**config.mk**
```make
export PLATFORM = ihp-sg13g2
export DESIGN_NAME = retire_fifo
export DESIGN_NICKNAME = d
export VERILOG_FILES = /design/src/rtl/retire_pkg.sv /design/src/rtl/retire_fifo.sv
export SDC_FILE = /design/constraint.sdc
export NUM_CORES = 1
export LEC_CHECK = 0
export BUFFER_PORTS_ARGS = -buffer_cell sg13g2_buf_2
export CORE_MARGIN = 20
export CORE_UTILIZATION = 63
export CTS_CLUSTER_DIAMETER = 30
export DETAILED_ROUTE_END_ITERATION = 10
export GPL_TIMING_DRIVEN = 1
export PLACE_DENSITY = 0.9
export RECOVER_POWER = 100
export SYNTH_ARGS = -nofsm -noshare
export SYNTH_HDL_FRONTEND = slang
export SYNTH_SLANG_ARGS = --single-unit
```
**constraint.sdc**
```tcl
create_clock -name i_clk -period 2.5 [get_ports i_clk]
set_input_delay 0.75 -clock i_clk [delete_from_list [all_inputs] [get_ports i_clk]]
set_output_delay 0.75 -clock i_clk [all_outputs]
set_load 0.01 [all_outputs]
```
**src/rtl/retire_pkg.sv**
```systemverilog
// Shared types for the retirement-stream checker.
//   ret_kind_t   : kind of a retired architectural effect
//   ret_rec_t    : one retired/golden record {kind, pc, addr, data}
//   ERR_*        : bit positions inside the err_field output
//   chk_state_t  : checker FSM states
//   rec_diff()   : per-field comparison of a retired record against a golden one
package retire_pkg;

   typedef enum logic [1:0] {
      REG  = 2'd0,
      MEM  = 2'd1,
      PC   = 2'd2,
      RSVD = 2'd3
   } ret_kind_t;

   typedef struct packed {
      ret_kind_t   kind;
      logic [15:0] pc;
      logic [15:0] addr;
      logic [15:0] data;
   } ret_rec_t;

   localparam int REC_W = $bits(ret_rec_t);

   localparam int ERR_KIND = 0;
   localparam int ERR_PC   = 1;
   localparam int ERR_ADDR = 2;
   localparam int ERR_DATA = 3;
   localparam int ERR_OVF  = 4;

   typedef enum logic [1:0] {
      ST_RUN   = 2'd0,
      ST_ERROR = 2'd1,
      ST_DONE  = 2'd2
   } chk_state_t;

   // Returns one bit per failing field. The address rule follows the
   // retired kind: reg writes only carry a 4-bit index, redirects carry none.
   function automatic logic [3:0] rec_diff(input ret_rec_t act, input ret_rec_t gold);
      logic [3:0] d;
      d = '0;
      d[ERR_KIND] = (act.kind != gold.kind) || (act.kind == RSVD) || (gold.kind == RSVD);
      d[ERR_PC]   = (act.pc != gold.pc);
      case (act.kind)
         REG:     d[ERR_ADDR] = (act.addr[3:0] != gold.addr[3:0]);
         MEM:     d[ERR_ADDR] = (act.addr != gold.addr);
         default: d[ERR_ADDR] = 1'b0;
      endcase
      d[ERR_DATA] = (act.data != gold.data);
      return d;
   endfunction

endpackage

```
**src/rtl/retire_fifo.sv**
```systemverilog
// Capture buffer: DEPTH-entry synchronous FIFO of packed retirement records.
// Ports:
//   i_clk, i_rst_n      clock, asynchronous active-low reset (empties buffer)
//   i_push, i_wdata     write one record (caller guarantees !full or same-cycle pop)
//   i_pop               drop head record (caller guarantees !empty)
//   o_rdata             head record, valid while !o_empty
//   o_full, o_empty     occupancy flags
// DEPTH must be a power of 2 so the pointers wrap naturally.
module retire_fifo
   import retire_pkg::*;
#(
   parameter int DEPTH = 4
) (
   input  logic             i_clk,
   input  logic             i_rst_n,
   input  logic             i_push,
   input  logic [REC_W-1:0] i_wdata,
   input  logic             i_pop,
   output logic [REC_W-1:0] o_rdata,
   output logic             o_full,
   output logic             o_empty
);

   localparam int AW = $clog2(DEPTH);

   logic [REC_W-1:0] r_mem [DEPTH];
   logic [AW-1:0]    r_wr_ptr;
   logic [AW-1:0]    r_rd_ptr;
   logic [AW:0]      r_count;

   // Storage carries no reset; occupancy alone decides what is valid.
   always_ff @(posedge i_clk) begin
      if (i_push) r_mem[r_wr_ptr] <= i_wdata;
   end

   always_ff @(posedge i_clk or negedge i_rst_n) begin
      if (!i_rst_n) begin
         r_wr_ptr <= '0;
         r_rd_ptr <= '0;
         r_count  <= '0;
      end else begin
         if (i_push) r_wr_ptr <= r_wr_ptr + AW'(1);
         if (i_pop)  r_rd_ptr <= r_rd_ptr + AW'(1);
         if (i_push && !i_pop)      r_count <= r_count + (AW+1)'(1);
         else if (i_pop && !i_push) r_count <= r_count - (AW+1)'(1);
      end
   end

   assign o_rdata = r_mem[r_rd_ptr];
   assign o_full  = (r_count == (AW+1)'(DEPTH));
   assign o_empty = (r_count == '0);

endmodule

```
==> flow_summary_export.csv, run 1 <==
group,metric,value,unit
setup_path,arrival,1560,ps
power,seqPwrFrac,44.5,%
route,wl_metal2,18.86,mm
timing,finalSetupTns,0,ps
logic_synthesis,syn_avg_cell_area,32.87,sq um
die,start_util,65.32,%
clock_tree,path_clk_slew,30,ps
timing,layout_setup_ws,185.5,ps
die,die_y,204.4,microns
clock_tree,clock_tree.root_cell,"buf_8",
job,drv_cap,0,
cells_and_area,layout_common_cells,"dfrbpq_1, mux2_1, tiehi",
timing,drv_fanout,0,
global_route,grt_first_pass_wirelength,48.48,mm
power,switching_share,22.41,%
power,p_comb_share,23.7,%
logic_synthesis,ys_ff_latch,207,
route,vias,5452,
route,wl_per_cell,34.20,microns
die,io_pins,106,
timing,drv_slew,0,
global_route,gr-total-overflow,0,
timing,setup_viol,0,
status,outcome,"finished, final reports clean",
clock_tree,cts_tree,"built",
logic_synthesis,yosysSeqAreaShare,59.57,%
placed_design,gp_congestion,0.5230,
logic_synthesis,syn-cell-area,17020,sq um
setup_path,path_class,"reg2out",
route,viasPerCell,5.794,
hold_path,min_path_cells,1,
clock_tree,postCtsSetupRepairBufs,0,
power,leakage,486.2,nW
die,fp.coreArea,26060,sq um
clock_tree,clk_latency,330,ps
placed_design,dp_slack,570.6,ps
route,route.metal3.wl,12.81,mm
timing,fin_crit,2315,ps
route,drt_iter0_markers,331,
logic_synthesis,synth_area_leaders,"dfrbpq_1, mux2_1, mux4_1, buf_16, buf_8",
clock_tree,cts_resized,0,
timing,max_slew.worst_pin.slew,384.1,ps
timing,hold_viol_final,0,
cells_and_area,synthToLayoutAreaGrowth,28.71,%
global_route,first_global_vias,6093,
logic_synthesis,synth_top_area_share,59.57,%
hold_path,hold_class,"reg2reg",
die,rows,42,
global_route,grt_max_degree,9,
route,first_pass_iters,4,
timing,grt_setup_unrepaired,"no",
power,switchingPower,3.781,mW
cells_and_area,final_area,21910,sq um
timing,fin_crit_sh,92.58,%
placed_design,dp_cells,837,
power,total_power,16.87,mW
cells_and_area,drive_gt1_share,16.79,%
setup_path,critPathLaunchType,"flop",
power,power_density,770.1,nW/um^2
clock_tree,postCtsHoldBufs,0,
route,route.metal4.wl,514,microns
setup_path,worst_setup_path_end_kind,"output port",
power,internal_power,13.09,mW
placed_design,place_area,18790,sq um
power,peakVddDrop,10.09,mV
clock_tree,clockBufferDepth,3,
route,drc,0,
global_route,antenna_found_initial,0,
power,clkPwrFrac,31.8,%
setup_path,ff2ff_path_depth,5,
timing,fmax,0.4321,GHz
timing,whs,306.0,ps
setup_path,worst-path-max-fanout,8,
placed_design,portBuffers,105,
die,taps,0,
placed_design,dpl.hpwl,20.88,mm
logic_synthesis,yosys_warnings,1,
clock_tree,cts_buffers,59,
setup_path,required,1750,ps
cells_and_area,final_core_util,84.08,%
cells_and_area,n_antenna_cell,0,
clock_tree,clock_sink_count,207,
die,die_area,41770,sq um
cells_and_area,fill_cells,742,
logic_synthesis,synth_cell_type_count,23,
cells_and_area,final_common_cell,"dfrbpq_1",
die,dieWidth,204.4,microns
route,wl,32.18,mm
global_route,grt_usage,10.32,%
timing,relSlewSlack,84.68,%
cells_and_area,stdcell_count,941,
cells_and_area,fin_nets,952,
logic_synthesis,synth_top_cell_by_area,"dfrbpq_1",
logic_synthesis,netlist_instances,518,
clock_tree,htree_levels,3,
route,ant_nets,0,
timing,clock_skew,14.56,ps
==> cell families after synthesis <==
logic type	count (synthesis)	share of synthesized area (%)
xor+xnor	7	0.5968
flops	207	59.57
buf+inv	38	6.373
mux	251	32.61
simple gates	13	0.7460
other cells	1	0.04263
compound gates	1	0.06372
==> synth_stat cells <==
library cell    n
nand2_1         1
buf_8          16
buf_2           5
mux4_1         50
mux2_1        201
nand2_2         1
buf_4           1
xnor2_1         4
buf_16         14
nor3_2          1
nand3_1         1
nor3_1          1
nand3b_1        1
nor2_1          2
tiehi           1
a22oi_1         1
nor2_2          1
dfrbpq_1      207
inv_1           1
and2_1          2
xor2_1          3
nor2b_1         2
buf_1           1
==> flip-flops by register name, summed over array words and instances (netlist names) <==
register	count
r_mem	200
r_wr_ptr	2
r_count	3
r_rd_ptr	2
==> per-layer routing <==
metal / part of all wire [%] / track usage, %
Metal5: 0 / 0
Metal2: 59 / 27.71
Metal3: 40 / 15.02
Metal4: 1.6 / 0
==> power groups by stage <==
stage	Combinational [mW]	Clock, mW	Sequential, mW
floorplan	3.27	0	7.18
global placement	4.01	0	7.37
detailed placement	4.09	0	7.48
CTS	4.22	5.38	7.50
global route	4.30	5.53	7.62
finish	4.00	5.37	7.50
==> worst paths after layout <==
path / endpoint / slack [ps] / startpoint
min in group asynchronous: r_wr_ptr[1] / 770 / i_rst_n
max in group asynchronous: r_rd_ptr[0] / 1700 / i_rst_n
setup / recovery: o_rdata[8] / 190 / r_rd_ptr[1]
hold / removal: r_count[2] / 310 / r_count[2]
setup reg to reg: r_mem[1][4] / 880 / r_wr_ptr[0]
hold reg to reg: r_count[2] / 310 / r_count[2]
==> critical path, stage by stage, from the launching register on <==
cell      delay [ps]
dfrbpq_1         320
buf_1            290
buf_1            310
mux4_1           210
buf_1            100
==> final cells by class <==
type | instances | area (sq um) | area share, %
clock buffer | 76 | 3034 | 13.84
clock inverter | 28 | 217.7 | 0.9936
inverter | 1 | 5.443 | 0.02484
multi-input combinational | 272 | 5777 | 26.36
sequential | 207 | 10140 | 46.28
tie | 200 | 1452 | 6.624
timing repair buffer | 157 | 1286 | 5.871
(Power assumes the default switching activity.)
==> run 2, diff against run 1 <==
CORE_UTILIZATION = 52   (was 63)
PLACE_DENSITY = 0.79   (was 0.9)
clock period = 2.1 ns   (was 2.5 ns; I/O delays follow)
==> run 2 against run 1 <==
Final cell count rose by 0.21%. Die area rose by 17%. Critical path type unchanged. Wire length fell by 9.8%. Clock-buffer cell count did not move. Total power rose by 18%.
==> flow_summary_export.csv, run 2 (synthesis results as in run 1) <==
group,metric,value,unit
status,outcome,"finished, final reports clean",
clock_tree,htree_levels,3,
cells_and_area,biggestRegsByFlops,"r_mem (200), r_count (3)",
cells_and_area,synthToLayoutAreaGrowth,28.75,%
die,taps,0,
cells_and_area,largest_register,"r_mem",
timing,max_slew.worst_pin.slew,412.5,ps
power,power_density,905.4,nW/um^2
route,vias,5239,
setup_path,path_class,"reg2out",
placed_design,dpl.hpwl,21.68,mm
timing,hold_viol_final,0,
clock_tree,clock_tree.root_cell,"buf_8",
global_route,gr-total-overflow,0,
die,start_util,53.10,%
timing,finalSetupTns,0,ps
cells_and_area,layout_common_cells,"dfrbpq_1, mux2_1, tiehi",
timing,relSlewSlack,83.55,%
clock_tree,cts_tree,"built",
timing,fin_crit_sh,94.41,%
placed_design,place_area,18900,sq um
timing,fin_crit,1983,ps
setup_path,critPathLaunchType,"flop",
hold_path,hold_class,"reg2reg",
clock_tree,clockBufferDepth,3,
cells_and_area,final_area,21920,sq um
setup_path,slowest_stage,"mux4_1",
setup_path,worst_setup_path_end_kind,"output port",
die,fp.coreArea,32060,sq um
placed_design,portBuffers,105,
global_route,grt_first_pass_wirelength,44.55,mm
timing,clock_skew,6.864,ps
setup_path,arrival,1350,ps
cells_and_area,final_common_cell,"dfrbpq_1",
die,dieWidth,220.9,microns
timing,setup_viol,0,
global_route,first_global_vias,5989,
route,drt_iter0_markers,183,
cells_and_area,largest_reg_flops,200,
route,first_pass_iters,4,
global_route,grt_max_degree,9,
cells_and_area,drive_gt1_share,16.76,%
setup_path,path_buf_inv,2,
die,die_y,220.9,microns
timing,drv_slew,0,
die,die_area,48810,sq um
clock_tree,cts_buffers,62,
timing,drv_fanout,0,
timing,grt_setup_unrepaired,"no",
clock_tree,clk_latency,330,ps
route,wl,29.03,mm
power,peakVddDrop,45.71,mV
cells_and_area,n_antenna_cell,0,
route,viasPerCell,5.556,
cells_and_area,fin_nets,958,
route,drc,0,
setup_path,cpPeakStageDelay,340,ps
placed_design,gp_congestion,0.5229,
job,drv_cap,0,
global_route,grt_usage,8.007,%
die,rows,47,
die,io_pins,106,
clock_tree,postCtsHoldBufs,0,
setup_path,worst-path-max-fanout,8,
setup_path,crit_family,"buffers and inverters",
setup_path,cp_cell_sequence,"buf_1, mux4_1, buf_2",
timing,fmax,0.5044,GHz
route,wl_per_cell,30.79,microns
global_route,antenna_found_initial,0,
clock_tree,clock_sink_count,207,
route,ant_nets,0,
power,leakage,835.3,nW
clock_tree,path_clk_slew,20,ps
setup_path,required,1470,ps
[run 2: area by class of cell]
type | instances | area, sq um
fillers | 1342 | 10140
inverters | 1 | 5.443
repair buffers | 160 | 1305
clock inverters | 27 | 185.1
clock buffers | 76 | 3055
multi-input cells | 272 | 5777
tie cells | 200 | 1452
flip-flops and latches | 207 | 10140
[run 2: layer usage]
metal	global-route usage, %	routed length, microns
Metal2	20.72	16360
Metal3	12.20	12370
Metal4	0.05454	304
Metal5	0	0
[run 2: timing repair]
action / CTS / global route
setup buffers: 0 / 0
setup endpoints to repair: 0 / 12
gates resized for setup: 0 / 3
[run 2: power breakdown]
| group | internal (mW) | switching (mW) |
|---|---|---|
| registers | 8.09 | 0.745 |
| clock network | 4.66 | 1.67 |
| logic | 2.85 | 1.83 |
| total | 15.6 | 4.25 |
[run 2: worst reg2reg max path, stage by stage (launching register included)]
cell and delay (ps):
dfrbpq_1 230, nand2_1 100, nor2_1 350, buf_1 350
buf_1 320, mux2_1 230
[run 2: worst paths after layout]
kind / from / end / slack (ps) / depth (start not counted)
setup reg to reg: r_wr_ptr[0] / r_mem[1][48] / 410 / 5
max in group asynchronous: i_rst_n / r_count[1] / 1430 / 1
min in group asynchronous: i_rst_n / r_wr_ptr[1] / 650 / 1
setup / recovery: r_rd_ptr[0] / o_rdata[36] / 120 / 3
hold reg to reg: r_count[2] / r_count[2] / 310 / 1
hold / removal: r_count[2] / r_count[2] / 310 / 1
[run 2: metrics by stage]
stage | util, % | total power, mW | cells | hold slack (ps) | worst slack (ps)
floorplan | - | 12.43 | 717 | 269.3 | 814.2
global placement | 58.94 | 13.64 | 840 | 280.9 | 402.3
detailed placement | 58.94 | 13.84 | 840 | 296.8 | 360.5
CTS | 69.04 | 20.24 | 943 | 307.1 | 53.73
global route | 68.36 | 20.60 | 943 | 321.6 | 15.05
finish | 68.36 | 19.85 | 943 | 309.6 | 117.3
